`src/rtl/ddr3_iod_dly_ctrl_if.sv`:
```
// Request/completion and tap-readback port of ddr3_iod_dly_ctrl.
// Handshake: a request transfers on the FAB_CLK edge where REQ_VALID and REQ_READY are both 1;
// the master keeps REQ_LANE/LOAD/DIR/STEPS stable while REQ_VALID=1 and REQ_READY=0.
interface ddr3_iod_dly_ctrl_if #(
  parameter int NUM_LANES = 4
);
  localparam int LANE_W = (NUM_LANES > 1) ? $clog2(NUM_LANES) : 1;

  logic              REQ_VALID;
  logic              REQ_READY;
  logic [LANE_W-1:0] REQ_LANE;
  logic              REQ_LOAD;
  logic              REQ_DIR;
  logic [7:0]        REQ_STEPS;
  logic              DONE;
  logic              DONE_ERR;
  logic [LANE_W-1:0] TAP_RD_LANE;
  logic [7:0]        TAP_RD_VAL;

  modport master (
    output REQ_VALID, REQ_LANE, REQ_LOAD, REQ_DIR, REQ_STEPS, TAP_RD_LANE,
    input  REQ_READY, DONE, DONE_ERR, TAP_RD_VAL
  );

  modport slave (
    input  REQ_VALID, REQ_LANE, REQ_LOAD, REQ_DIR, REQ_STEPS, TAP_RD_LANE,
    output REQ_READY, DONE, DONE_ERR, TAP_RD_VAL
  );
endinterface

```
`src/rtl/ddr3_iod_dly_ctrl.sv`:
```
// Dynamic delay-line sequencer for a group of DDR3 IOD lanes: one request at a time, settle after every pulse.
// DLY_CTRL_TAP_TRACK_EN builds per-lane tap counters, the TAP_MAX/0 pre-check and the TAP_RD_VAL readback.
module ddr3_iod_dly_ctrl #(
  parameter int NUM_LANES     = 4,
  parameter int SETTLE_CYCLES = 4,
  parameter int TAP_MAX       = 127,
  parameter int LOAD_TAP      = 1
) (
  input  logic                  FAB_CLK,
  input  logic                  ARST_N,
  ddr3_iod_dly_ctrl_if.slave    req_if,
  output logic [NUM_LANES-1:0]  DELAY_LINE_LOAD,
  output logic [NUM_LANES-1:0]  DELAY_LINE_MOVE,
  output logic [NUM_LANES-1:0]  DELAY_LINE_DIRECTION,
  input  logic [NUM_LANES-1:0]  DELAY_LINE_OUT_OF_RANGE,
  output logic [2:0]            dbg_state_o
);
  localparam int LANE_W = (NUM_LANES > 1) ? $clog2(NUM_LANES) : 1;

  typedef enum logic [2:0] {
    S_IDLE   = 3'd0,
    S_LOAD   = 3'd1,
    S_MOVE   = 3'd2,
    S_SETTLE = 3'd3,
    S_CHECK  = 3'd4,
    S_DONE   = 3'd5
  } state_t;

  state_t              state_q;
  logic [LANE_W-1:0]   lane_q;
  logic                dir_q;
  logic                is_load_q;
  logic [7:0]          steps_q;
  logic [7:0]          settle_q;
  logic                ready_q;
  logic                done_q;
  logic                done_err_q;
  logic [NUM_LANES-1:0] load_pulse_q;
  logic [NUM_LANES-1:0] move_pulse_q;
  logic [NUM_LANES-1:0] dir_out_q;

  logic [NUM_LANES-1:0] acc_onehot_d;
  logic [NUM_LANES-1:0] sel_onehot_d;
  logic                 oor_sel_d;
  logic                 step_ok_acc_d;
  logic                 step_ok_chk_d;

  function automatic logic [NUM_LANES-1:0] lane_onehot(input logic [LANE_W-1:0] lane);
    lane_onehot = '0;
    for (int i = 0; i < NUM_LANES; i++) begin
      if (i == int'(lane)) lane_onehot[i] = 1'b1;
    end
  endfunction

  assign acc_onehot_d = lane_onehot(req_if.REQ_LANE);
  assign sel_onehot_d = lane_onehot(lane_q);
  assign oor_sel_d    = |(DELAY_LINE_OUT_OF_RANGE & sel_onehot_d);

`ifdef DLY_CTRL_TAP_TRACK_EN
  logic [7:0] tap_q [NUM_LANES];
  logic [7:0] tap_acc_d;
  logic [7:0] tap_sel_d;
  logic [7:0] tap_rd_d;
  logic [7:0] tap_next_d;

  always_comb begin
    tap_acc_d = '0;
    tap_sel_d = '0;
    tap_rd_d  = '0;
    for (int i = 0; i < NUM_LANES; i++) begin
      if (i == int'(req_if.REQ_LANE))    tap_acc_d = tap_q[i];
      if (i == int'(lane_q))             tap_sel_d = tap_q[i];
      if (i == int'(req_if.TAP_RD_LANE)) tap_rd_d  = tap_q[i];
    end
    tap_next_d = dir_q ? (tap_sel_d + 8'd1) : (tap_sel_d - 8'd1);
  end

  // The pre-check is what keeps the counters from ever wrapping past TAP_MAX or below 0.
  assign step_ok_acc_d = req_if.REQ_DIR ? (tap_acc_d != 8'(TAP_MAX)) : (tap_acc_d != 8'd0);
  assign step_ok_chk_d = dir_q ? (tap_next_d != 8'(TAP_MAX)) : (tap_next_d != 8'd0);
  assign req_if.TAP_RD_VAL = tap_rd_d;

  always_ff @(posedge FAB_CLK or negedge ARST_N) begin
    if (!ARST_N) begin
      for (int i = 0; i < NUM_LANES; i++) tap_q[i] <= 8'(LOAD_TAP);
    end else begin
      for (int i = 0; i < NUM_LANES; i++) begin
        if (i == int'(lane_q)) begin
          if (state_q == S_LOAD)                      tap_q[i] <= 8'(LOAD_TAP);
          else if (state_q == S_CHECK && !oor_sel_d)  tap_q[i] <= tap_next_d;
        end
      end
    end
  end
`else
  logic unused_track;

  assign step_ok_acc_d     = 1'b1;
  assign step_ok_chk_d     = 1'b1;
  assign req_if.TAP_RD_VAL = '0;
  assign unused_track      = ^{req_if.TAP_RD_LANE, dir_q, 8'(TAP_MAX), 8'(LOAD_TAP)};
`endif

  always_ff @(posedge FAB_CLK or negedge ARST_N) begin
    if (!ARST_N) begin
      state_q      <= S_IDLE;
      lane_q       <= '0;
      dir_q        <= 1'b0;
      is_load_q    <= 1'b0;
      steps_q      <= '0;
      settle_q     <= '0;
      ready_q      <= 1'b1;
      done_q       <= 1'b0;
      done_err_q   <= 1'b0;
      load_pulse_q <= '0;
      move_pulse_q <= '0;
      dir_out_q    <= '0;
    end else begin
      case (state_q)
        S_IDLE: begin
          if (req_if.REQ_VALID && ready_q) begin
            ready_q   <= 1'b0;
            lane_q    <= req_if.REQ_LANE;
            dir_q     <= req_if.REQ_DIR & ~req_if.REQ_LOAD;
            is_load_q <= req_if.REQ_LOAD;
            steps_q   <= req_if.REQ_STEPS;
            dir_out_q <= (req_if.REQ_DIR && !req_if.REQ_LOAD) ? acc_onehot_d : '0;
            if (req_if.REQ_LOAD) begin
              state_q      <= S_LOAD;
              load_pulse_q <= acc_onehot_d;
            end else if (req_if.REQ_STEPS == 8'd0) begin
              state_q <= S_DONE;
              done_q  <= 1'b1;
            end else if (!step_ok_acc_d) begin
              state_q    <= S_DONE;
              done_q     <= 1'b1;
              done_err_q <= 1'b1;
            end else begin
              state_q      <= S_MOVE;
              move_pulse_q <= acc_onehot_d;
            end
          end
        end
        S_LOAD: begin
          load_pulse_q <= '0;
          settle_q     <= 8'(SETTLE_CYCLES - 1);
          state_q      <= S_SETTLE;
        end
        S_MOVE: begin
          move_pulse_q <= '0;
          settle_q     <= 8'(SETTLE_CYCLES - 1);
          state_q      <= S_SETTLE;
        end
        S_SETTLE: begin
          if (settle_q == 8'd0) begin
            // A load has no range check, so it completes straight out of the settle window.
            if (is_load_q) begin
              state_q <= S_DONE;
              done_q  <= 1'b1;
            end else begin
              state_q <= S_CHECK;
            end
          end else begin
            settle_q <= settle_q - 8'd1;
          end
        end
        S_CHECK: begin
          if (oor_sel_d) begin
            state_q    <= S_DONE;
            done_q     <= 1'b1;
            done_err_q <= 1'b1;
          end else begin
            steps_q <= steps_q - 8'd1;
            if (steps_q == 8'd1) begin
              state_q <= S_DONE;
              done_q  <= 1'b1;
            end else if (!step_ok_chk_d) begin
              state_q    <= S_DONE;
              done_q     <= 1'b1;
              done_err_q <= 1'b1;
            end else begin
              state_q      <= S_MOVE;
              move_pulse_q <= sel_onehot_d;
            end
          end
        end
        S_DONE: begin
          done_q     <= 1'b0;
          done_err_q <= 1'b0;
          dir_out_q  <= '0;
          ready_q    <= 1'b1;
          state_q    <= S_IDLE;
        end
        default: begin
          state_q <= S_IDLE;
          ready_q <= 1'b1;
        end
      endcase
    end
  end

  assign req_if.REQ_READY     = ready_q;
  assign req_if.DONE          = done_q;
  assign req_if.DONE_ERR      = done_err_q;
  assign DELAY_LINE_LOAD      = load_pulse_q;
  assign DELAY_LINE_MOVE      = move_pulse_q;
  assign DELAY_LINE_DIRECTION = dir_out_q;
  assign dbg_state_o          = state_q;
endmodule

```
`src/flat_wrapper.sv`:
```
// flat-port wrapper written by rule: the top's interface ports become plain ports
module ddr3_iod_dly_ctrl_flat 
#(
  parameter int NUM_LANES     = 4,
  parameter int SETTLE_CYCLES = 4,
  parameter int TAP_MAX       = 127,
  parameter int LOAD_TAP      = 1
)
  (FAB_CLK, ARST_N, DELAY_LINE_LOAD, DELAY_LINE_MOVE, DELAY_LINE_DIRECTION, DELAY_LINE_OUT_OF_RANGE, dbg_state_o, req_if_REQ_VALID, req_if_REQ_LANE, req_if_REQ_LOAD, req_if_REQ_DIR, req_if_REQ_STEPS, req_if_TAP_RD_LANE, req_if_REQ_READY, req_if_DONE, req_if_DONE_ERR, req_if_TAP_RD_VAL);
  ddr3_iod_dly_ctrl_if #(.NUM_LANES(NUM_LANES)) req_if_i ();
  input  logic FAB_CLK;
  input  logic ARST_N;
  output logic [NUM_LANES-1:0] DELAY_LINE_LOAD;
  output logic [NUM_LANES-1:0] DELAY_LINE_MOVE;
  output logic [NUM_LANES-1:0] DELAY_LINE_DIRECTION;
  input  logic [NUM_LANES-1:0] DELAY_LINE_OUT_OF_RANGE;
  output logic [2:0] dbg_state_o;
  input wire logic [$bits(req_if_i.REQ_VALID)-1:0] req_if_REQ_VALID;
  input wire logic [$bits(req_if_i.REQ_LANE)-1:0] req_if_REQ_LANE;
  input wire logic [$bits(req_if_i.REQ_LOAD)-1:0] req_if_REQ_LOAD;
  input wire logic [$bits(req_if_i.REQ_DIR)-1:0] req_if_REQ_DIR;
  input wire logic [$bits(req_if_i.REQ_STEPS)-1:0] req_if_REQ_STEPS;
  input wire logic [$bits(req_if_i.TAP_RD_LANE)-1:0] req_if_TAP_RD_LANE;
  output wire logic [$bits(req_if_i.REQ_READY)-1:0] req_if_REQ_READY;
  output wire logic [$bits(req_if_i.DONE)-1:0] req_if_DONE;
  output wire logic [$bits(req_if_i.DONE_ERR)-1:0] req_if_DONE_ERR;
  output wire logic [$bits(req_if_i.TAP_RD_VAL)-1:0] req_if_TAP_RD_VAL;
  assign req_if_i.REQ_VALID = req_if_REQ_VALID;
  assign req_if_i.REQ_LANE = req_if_REQ_LANE;
  assign req_if_i.REQ_LOAD = req_if_REQ_LOAD;
  assign req_if_i.REQ_DIR = req_if_REQ_DIR;
  assign req_if_i.REQ_STEPS = req_if_REQ_STEPS;
  assign req_if_i.TAP_RD_LANE = req_if_TAP_RD_LANE;
  assign req_if_REQ_READY = req_if_i.REQ_READY;
  assign req_if_DONE = req_if_i.DONE;
  assign req_if_DONE_ERR = req_if_i.DONE_ERR;
  assign req_if_TAP_RD_VAL = req_if_i.TAP_RD_VAL;
  ddr3_iod_dly_ctrl #(.NUM_LANES(NUM_LANES), .SETTLE_CYCLES(SETTLE_CYCLES), .TAP_MAX(TAP_MAX), .LOAD_TAP(LOAD_TAP)) u_core (.FAB_CLK(FAB_CLK), .ARST_N(ARST_N), .req_if(req_if_i), .DELAY_LINE_LOAD(DELAY_LINE_LOAD), .DELAY_LINE_MOVE(DELAY_LINE_MOVE), .DELAY_LINE_DIRECTION(DELAY_LINE_DIRECTION), .DELAY_LINE_OUT_OF_RANGE(DELAY_LINE_OUT_OF_RANGE), .dbg_state_o(dbg_state_o));
endmodule
```
`config.mk`:
```
export PLATFORM = ihp-sg13g2
export DESIGN_NAME = ddr3_iod_dly_ctrl_flat
export DESIGN_NICKNAME = d
export VERILOG_FILES = /design/src/rtl/ddr3_iod_dly_ctrl_if.sv /design/src/rtl/ddr3_iod_dly_ctrl.sv /design/src/flat_wrapper.sv
export SDC_FILE = /design/constraint.sdc
export NUM_CORES = 1
export LEC_CHECK = 0
export BUFFER_PORTS_ARGS = -buffer_cell sg13g2_buf_2
export CAP_MARGIN = 20
export CORE_UTILIZATION = 55
export CTS_BUF_LIST = sg13g2_buf_4 sg13g2_buf_8 sg13g2_buf_16
export DETAILED_ROUTE_END_ITERATION = 12
export GPL_TIMING_DRIVEN = 0
export PLACE_DENSITY = 0.81
export RECOVER_POWER = 25
export SETUP_SLACK_MARGIN = 0.3
export SYNTH_ARGS = -nofsm -noshare
export SYNTH_HDL_FRONTEND = slang
export SYNTH_SLANG_ARGS = --single-unit
```
`constraint.sdc`:
```
create_clock -name FAB_CLK -period 1.5 [get_ports FAB_CLK]
set_input_delay 0.225 -clock FAB_CLK [delete_from_list [all_inputs] [get_ports FAB_CLK]]
set_output_delay 0.225 -clock FAB_CLK [all_outputs]
set_load 0.05 [all_outputs]
```
==> flow_summary_export.csv, run 1 <==
group,metric,value,unit
status,status,"finished clean",
global_route,grt_remaining_overflow,0,
critical_path,path_class,"register to register",
synth,synthDistinctLibCells,36,
placed_design,placed_area,4250,um^2
sta,worst_slack,0.286,ns
drt,vias_per_cell,6.14,
cells_and_area,drive_gt1_share,26.9,%
synth,netlist_area,3760,um^2
critical_path,cp_max_fo,5,
cells_and_area,final_area,4740,um^2
critical_path,path_delay_family,"simple AND/OR/NAND/NOR gates",
min_path,hold_path_class,"input pin to register",
pwr,intPower,2860,uW
placed_design,place_ws,0.00556,ns
global_route,grt_pass1_vias,1966,
critical_path,slowest_delay,0.26,ns
critical_path,cp-start-kind,"register",
pwr,comb_power_share,41.2,%
clocking,cts_max_path_buffers,2,
global_route,grtUsageTotal,7.73,%
die,dieHeight,118,um
critical_path,cpMostUsedCell,"or3_1",
drt,drtPass1Iterations,4,
placed_design,gp_congestion,0.494,
pwr,p_seq_share,48.0,%
pwr,ir_drop,4020,uV
sta,relSlewSlack,85.9,%
min_path,min_path_cells,3,
synth,seq_area_frac_synth,48.2,%
die,row_count,21,
die,io-pin-count,47,
synth,postSynthCellCount,233,
die,die-area,13900,um^2
cells_and_area,diodes,0,
critical_path,required,1.60,ns
critical_path,path_depth,5,
clocking,clock-sinks,37,
drt,drt-initial-drc-count,144,
drt,drc,0,
sta,rsz0062_at_grt,"true",
critical_path,slowest_stage,"nor4_2",
critical_path,r2r_cells,5,
global_route,grt_pass1_wl,12000,um
sta,hold_viol_final,0,
clocking,ctsHoldBuffers,0,
critical_path,cp_cell_sequence,"nor4_2 > nand2b_1 > or3_1 > or3_1 > a21oi_1",
synth,syn_area_per_cell,16.2,um^2
critical_path,worst-endpoint-arrival,1.31,ns
die,n_tap_cell,0,
placed_design,numPortBuffers,36,
sta,finalSetupTns,0,ns
critical_path,path_buf_inv,0,
sta,drv_fanout,0,
sta,slew_viol_final,0,
clocking,clkTransAtPathRegs,0.05,ns
placed_design,dp_hpwl,5580,um
synth,ys_warn_count,1,
global_route,antenna_found_initial,0,
pwr,clkPwrFrac,10.8,%
run,drv_cap,0,
critical_path,cp-end-kind,"register",
clocking,cts_max_level,3,
sta,period_share,80.9,%
sta,fmax,824,MHz
drt,num_vias,1982,
cells_and_area,nets,339,
sta,tightest_slew,0.353,ns
sta,holdWs,0.206,ns
drt,wirelength,7930,um
pwr,switching_power,1500,uW
sta,finalSetupViolations,0,
global_route,grt_max_degree,9,
clocking,insertion_delay,0.23,ns
drt,wl_per_cell,24.5,um
clocking,numCtsBuffers,9,
drt,ant_nets,0,
clocking,clock-root-buffer,"buf_4",
die,die_w,118,um
pwr,leakage,0.141,uW
die,initial_core_util,57.8,%
pwr,p_per_area,920,nW/um^2
cells_and_area,syn_to_final_growth,25.9,%
synth,yosys_most_used_dff,"dfrbpq_1",
clocking,cts_tree,"done",
synth,ys_ff_latch,37,
sta,skew,0.00700,ns
pwr,switching_share,34.4,%
sta,min_period,1.21,ns
die,core,6520,um^2
## layout by cell type (no fill, tap or decap), types with 3 or more instances in the layout
cell      count
nor3_2        4
dfrbpq_2      4
inv_1        17
nand3_1       5
o21ai_1      14
nand4_1       4
or3_1         3
xnor2_1       5
nor2_1       20
dfrbpq_1     33
tielo         8
a22oi_1       6
nand2_2       4
a21oi_1      15
buf_1        30
a221oi_1      3
a21oi_2       3
buf_2        42
nand3b_1      3
nor2_2        3
nor4_1        4
and2_1        4
buf_8         7
buf_4        12
nand2b_1      7
nor2b_1       9
nand2_1      19
nor4_2        4
nor3_1        8
mux2_1       10
## layout make-up
| class | count | area, um^2 |
|---|---|---|
| sequential | 37 | 1820 |
| multi-input combinational | 168 | 1820 |
| fill | 301 | 1780 |
| timing repair buffer | 67 | 626 |
| buffer | 15 | 181 |
| clock buffer | 9 | 131 |
| inverter | 12 | 68.9 |
| tie | 8 | 58.1 |
| clock inverter | 7 | 38.1 |
## final timing paths
path,slack (ns),start,end
min in group asynchronous,0.36,ARST_N,u_core.settle_q[7]
worst max register to register,0.29,u_core.settle_q[0],u_core.settle_q[6]
worst min-delay path,0.21,req_if_REQ_STEPS[5],u_core.steps_q[5]
max in group asynchronous,0.69,ARST_N,u_core.DELAY_LINE_LOAD[1]
worst min register to register,0.29,u_core.DELAY_LINE_DIRECTION[1],u_core.DELAY_LINE_DIRECTION[1]
worst max-delay path,0.29,u_core.settle_q[0],u_core.settle_q[6]
## metal layers
metal / global-route usage, % / wire length [um]
Metal3: 11.9 / 3370
Metal2: 19.9 / 4140
Metal5: 0.104 / 32
Metal4: 0 / 383
## state kept, by name, indices dropped and copies added (netlist names)
name                         flops
u_core.DELAY_LINE_DIRECTION      4
u_core.DELAY_LINE_LOAD           4
u_core.DELAY_LINE_MOVE           4
u_core.dbg_state_o               3
u_core.is_load_q                 1
u_core.lane_q                    2
u_core.req_if.DONE               1
u_core.req_if.DONE_ERR           1
u_core.req_if.REQ_READY          1
u_core.settle_q                  8
u_core.steps_q                   8
## power by group through the flow
stage / sequential (uW) / clock (uW) / combinational [uW]
after floorplan: 2360 / 0 / 824
after global placement: 2080 / 0 / 1470
after detailed placement: 2100 / 0 / 1530
after CTS: 2080 / 474 / 1630
after global routing: 2130 / 514 / 1920
final: 2090 / 470 / 1800
## cell usage after synthesis, types with 4 or more instances
| cell | count | area, um^2 |
|---|---|---|
| nand3_1 | 5 | 45.4 |
| a21oi_1 | 17 | 154 |
| mux2_1 | 10 | 181 |
| o21ai_1 | 14 | 127 |
| nor2_1 | 22 | 160 |
| buf_1 | 10 | 72.6 |
| xnor2_1 | 5 | 72.6 |
| nand4_1 | 4 | 43.5 |
| nand2_1 | 23 | 167 |
| dfrbpq_1 | 37 | 1810 |
| nor2b_1 | 9 | 81.6 |
| a22oi_1 | 6 | 65.1 |
| nand2b_1 | 7 | 63.5 |
| nor4_1 | 6 | 65.3 |
| inv_1 | 10 | 54.4 |
| and2_1 | 4 | 36.3 |
| nor3_1 | 12 | 109 |
## stage by stage
| stage | power [uW] | std cells | util (%) |
|---|---|---|---|
| global placement | 3560 | 276 | 63.6 |
| CTS | 4190 | 315 | 69.9 |
| floorplan | 3180 | 240 | - |
| detailed placement | 3630 | 290 | 65.2 |
| global route | 4560 | 323 | 72.7 |
| finish | 4360 | 323 | 72.7 |
## worst register-to-register path, delay by kind of cell, from the launching register on
| kind | cells | stage delay, ns |
|---|---|---|
| DFF | 1 | 0.23 |
| and+or+nand+nor | 4 | 0.80 |
| AOI/OAI and AO/OA | 1 | 0.07 |
## logic make-up (layout without fill, tap and decap cells)
family / after synthesis / in the layout / synth area share [%]
other: 1 / 8 / 0.193
flip-flops: 37 / 37 / 48.2
buffers and inverters: 27 / 110 / 5.64
XOR/XNOR: 6 / 6 / 2.31
AND/OR/NAND/NOR: 106 / 106 / 25.6
AO/OA/AOI/OAI: 44 / 44 / 11.8
multiplexers: 12 / 12 / 6.36
## timing repair
action,in CTS,in global routing
pin swaps,3,8
gates resized for setup,18,20
cloned,0,0
endpoints found under the setup margin,28,22
setup buffers,9,8
Note: power is estimated with default switching activity, not from simulation.
==> run 2, diff against run 1 <==
--- a/config.mk
+++ b/config.mk
@@ -7,11 +7,11 @@
 export LEC_CHECK = 0
 export BUFFER_PORTS_ARGS = -buffer_cell sg13g2_buf_2
 export CAP_MARGIN = 20
-export CORE_UTILIZATION = 55
+export CORE_UTILIZATION = 50
 export CTS_BUF_LIST = sg13g2_buf_4 sg13g2_buf_8 sg13g2_buf_16
 export DETAILED_ROUTE_END_ITERATION = 12
 export GPL_TIMING_DRIVEN = 0
-export PLACE_DENSITY = 0.81
+export PLACE_DENSITY = 0.78
 export RECOVER_POWER = 25
 export SETUP_SLACK_MARGIN = 0.3
 export SYNTH_ARGS = -nofsm -noshare
==> constraint.sdc (replaced) <==
create_clock -name FAB_CLK -period 1.1 [get_ports FAB_CLK]
set_input_delay 0.165 -clock FAB_CLK [delete_from_list [all_inputs] [get_ports FAB_CLK]]
set_output_delay 0.165 -clock FAB_CLK [all_outputs]
set_load 0.05 [all_outputs]
==> run 2 against run 1 <==
  * The flow now finishes with violations (negative setup slack)
  * First-iteration DRC count up 89%
  * Non-clock buffer count up 53
  * Global-route usage up 1.9 points
  * Sequential share of layout area down 7.1 points
  * Clock power up 43%
  * Critical path type unchanged
  * Largest cell class is now multi-input combinational cells
==> flow_summary_export.csv, run 2 (same netlist as run 1, synthesis figures left out) <==
group,metric,value,unit
status,status,"complete, but fails checks",
status,failed_checks,"negative setup slack",
critical_path,r2r_slack,-0.16,ns
drt,drt-initial-drc-count,272,
cells_and_area,syn_to_final_growth,56.0,%
cells_and_area,diodes,0,
cells_and_area,fin_cells,376,
cells_and_area,layout_commonest_cell,"buf_1",
placed_design,placed_area,4450,um^2
die,die-area,14800,um^2
clocking,cts_max_level,3,
cells_and_area,final_cell_mix,"buf_1 (54), buf_2 (50), dfrbpq_1 (24), buf_8 (21), inv_1 (15)",
clocking,clkTransAtPathRegs,0.05,ns
critical_path,cp_max_fo,5,
critical_path,slowest_stage,"dfrbpq_2",
sta,finalSetupViolations,26,
pwr,p_total,7500,uW
critical_path,cp-start-kind,"register",
cells_and_area,final_area,5870,um^2
sta,hold_viol_final,0,
sta,fmax,795,MHz
die,dieHeight,122,um
min_path,hold_path_class,"input pin to register",
pwr,ir_drop,12300,uV
drt,wirelength,11500,um
sta,min_period,1.26,ns
global_route,grt_pass1_vias,2319,
critical_path,path_delay_family,"buffers and inverters",
min_path,hold_path.startpoint,"req_if_REQ_STEPS[5]",
clocking,clock-root-buffer,"buf_4",
global_route,antenna_found_initial,0,
sta,rsz0062_at_grt,"true",
sta,drv_fanout,0,
drt,ant_nets,0,
global_route,grtUsageTotal,9.61,%
die,initial_core_util,52.4,%
critical_path,path_class,"register to register",
global_route,grt_pass1_wl,15400,um
pwr,p_per_area,1280,nW/um^2
pwr,leakage,0.143,uW
clocking,numCtsBuffers,9,
placed_design,place_inst,290,
sta,relSlewSlack,88.4,%
drt,num_vias,2462,
min_path,min_path_cells,3,
critical_path,path_buf_inv,5,
critical_path,timing.rr.start,"u_core.dbg_state_o[0]",
global_route,grt_remaining_overflow,0,
placed_design,numPortBuffers,36,
sta,period_share,114,%
die,io-pin-count,47,
critical_path,r2r_end,"u_core.DELAY_LINE_MOVE[1]",
sta,tightest_slew,0.291,ns
cells_and_area,reg_top3,"u_core.settle_q (8), u_core.steps_q (8)",
die,row_count,22,
clocking,clock-sinks,37,
sta,finalSetupTns,-2.35,ns
clocking,insertion_delay,0.23,ns
placed_design,dp_hpwl,5890,um
clocking,ctsHoldBuffers,0,
die,die_w,122,um
critical_path,cp-end-kind,"register",
run,drv_cap,0,
critical_path,cp_cell_sequence,"buf_8 > buf_16 > buf_8 > buf_16 > buf_8 > nor3_1 > a22oi_1 > nor2_1 > mux2_1",
sta,worst_slack,-0.158,ns
cells_and_area,nets,392,
cells_and_area,drive_gt1_share,43.1,%
global_route,grt_max_degree,9,
critical_path,slowest_delay,0.22,ns
drt,drtPass1Iterations,4,
critical_path,r2r_cells,9,
drt,wl_per_cell,30.6,um
critical_path,worst-endpoint-arrival,1.37,ns
critical_path,cpMostUsedCell,"buf_8",
critical_path,required,1.21,ns
clocking,cts_tree,"done",
sta,skew,0.0125,ns
min_path,hold_end,"u_core.steps_q[5]",
clocking,cts_max_path_buffers,2,
sta,slew_viol_final,0,
placed_design,gp_congestion,0.517,
die,n_tap_cell,0,
drt,drc,0,
drt,vias_per_cell,6.55,
die,core,7190,um^2
==> run 2: changes by cell type in the layout (fill, tap and decap cells not counted), moves of 8 or more <==
cell      delta
buf_2        +8
dfrbpq_1     -9
a21oi_2      +9
buf_16       +8
buf_1       +24
buf_8       +14
a21oi_1      -9
dfrbpq_2     +9
==> run 2: worst max-delay path by stage <==
stage	start	end	slack (ns)	cells after the start
3_5_place_dp	u_core.lane_q[0]	u_core.steps_q[0]	-0.31	7
5_1_grt	u_core.lane_q[1]	u_core.dbg_state_o[1]	-0.23	7
2_1_floorplan	u_core.lane_q[0]	u_core.DELAY_LINE_MOVE[0]	-0.01	5
3_3_place_gp	u_core.lane_q[0]	u_core.DELAY_LINE_MOVE[0]	-0.16	5
6_report	u_core.dbg_state_o[0]	u_core.DELAY_LINE_MOVE[1]	-0.16	9
4_1_cts	u_core.lane_q[0]	u_core.DELAY_LINE_MOVE[0]	-0.08	7
==> run 2: what timing repair did <==
action,in CTS,in global routing
resized for setup,64,45
setup buffers,50,20
pin swaps,18,19
gates cloned,0,0
setup endpoints to repair,45,56
==> run 2: final cells by class <==
type                       instances  area, um^2
inverter                          12        79.8
clock buffer                       9         131
multi-input combinational        168        2000
buffer                            15         209
tie                                8        58.1
fill                             249        1310
clock inverter                     7        38.1
timing repair buffer             120        1520
sequential                        37        1840
==> run 2: power breakdown <==
part / switching [uW] / internal, uW / total, uW
combinational: 1960 / 1940 / 3900
clock: 355 / 320 / 674
sequential: 341 / 2580 / 2920
total: 2650 / 4850 / 7500
==> run 2: worst reg2reg max path: cells and delay by family (launching register included) <==
family	cells	stage delay, ns
compound gates	1	0.13
simple gates	2	0.30
mux	1	0.11
flops	1	0.22
buf+inv	5	0.37
==> run 2: routing by layer <==
layer | global-route usage (%) | part of all wire, % | wire, um
Metal5 | 0 | 0.35 | 40
Metal4 | 1.51 | 12 | 1330
Metal3 | 14.2 | 40 | 4570
Metal2 | 24.1 | 48 | 5560
==> run 2: metrics by stage <==
stage	util [%]	setup slack [ns]	hold slack, ns
finish	81.7	-0.158	0.147
global route	81.7	-0.232	0.141
CTS	75.6	-0.0751	0.128
detailed placement	61.9	-0.307	0.277
global placement	60.5	-0.158	0.270
floorplan	-	-0.0145	0.262
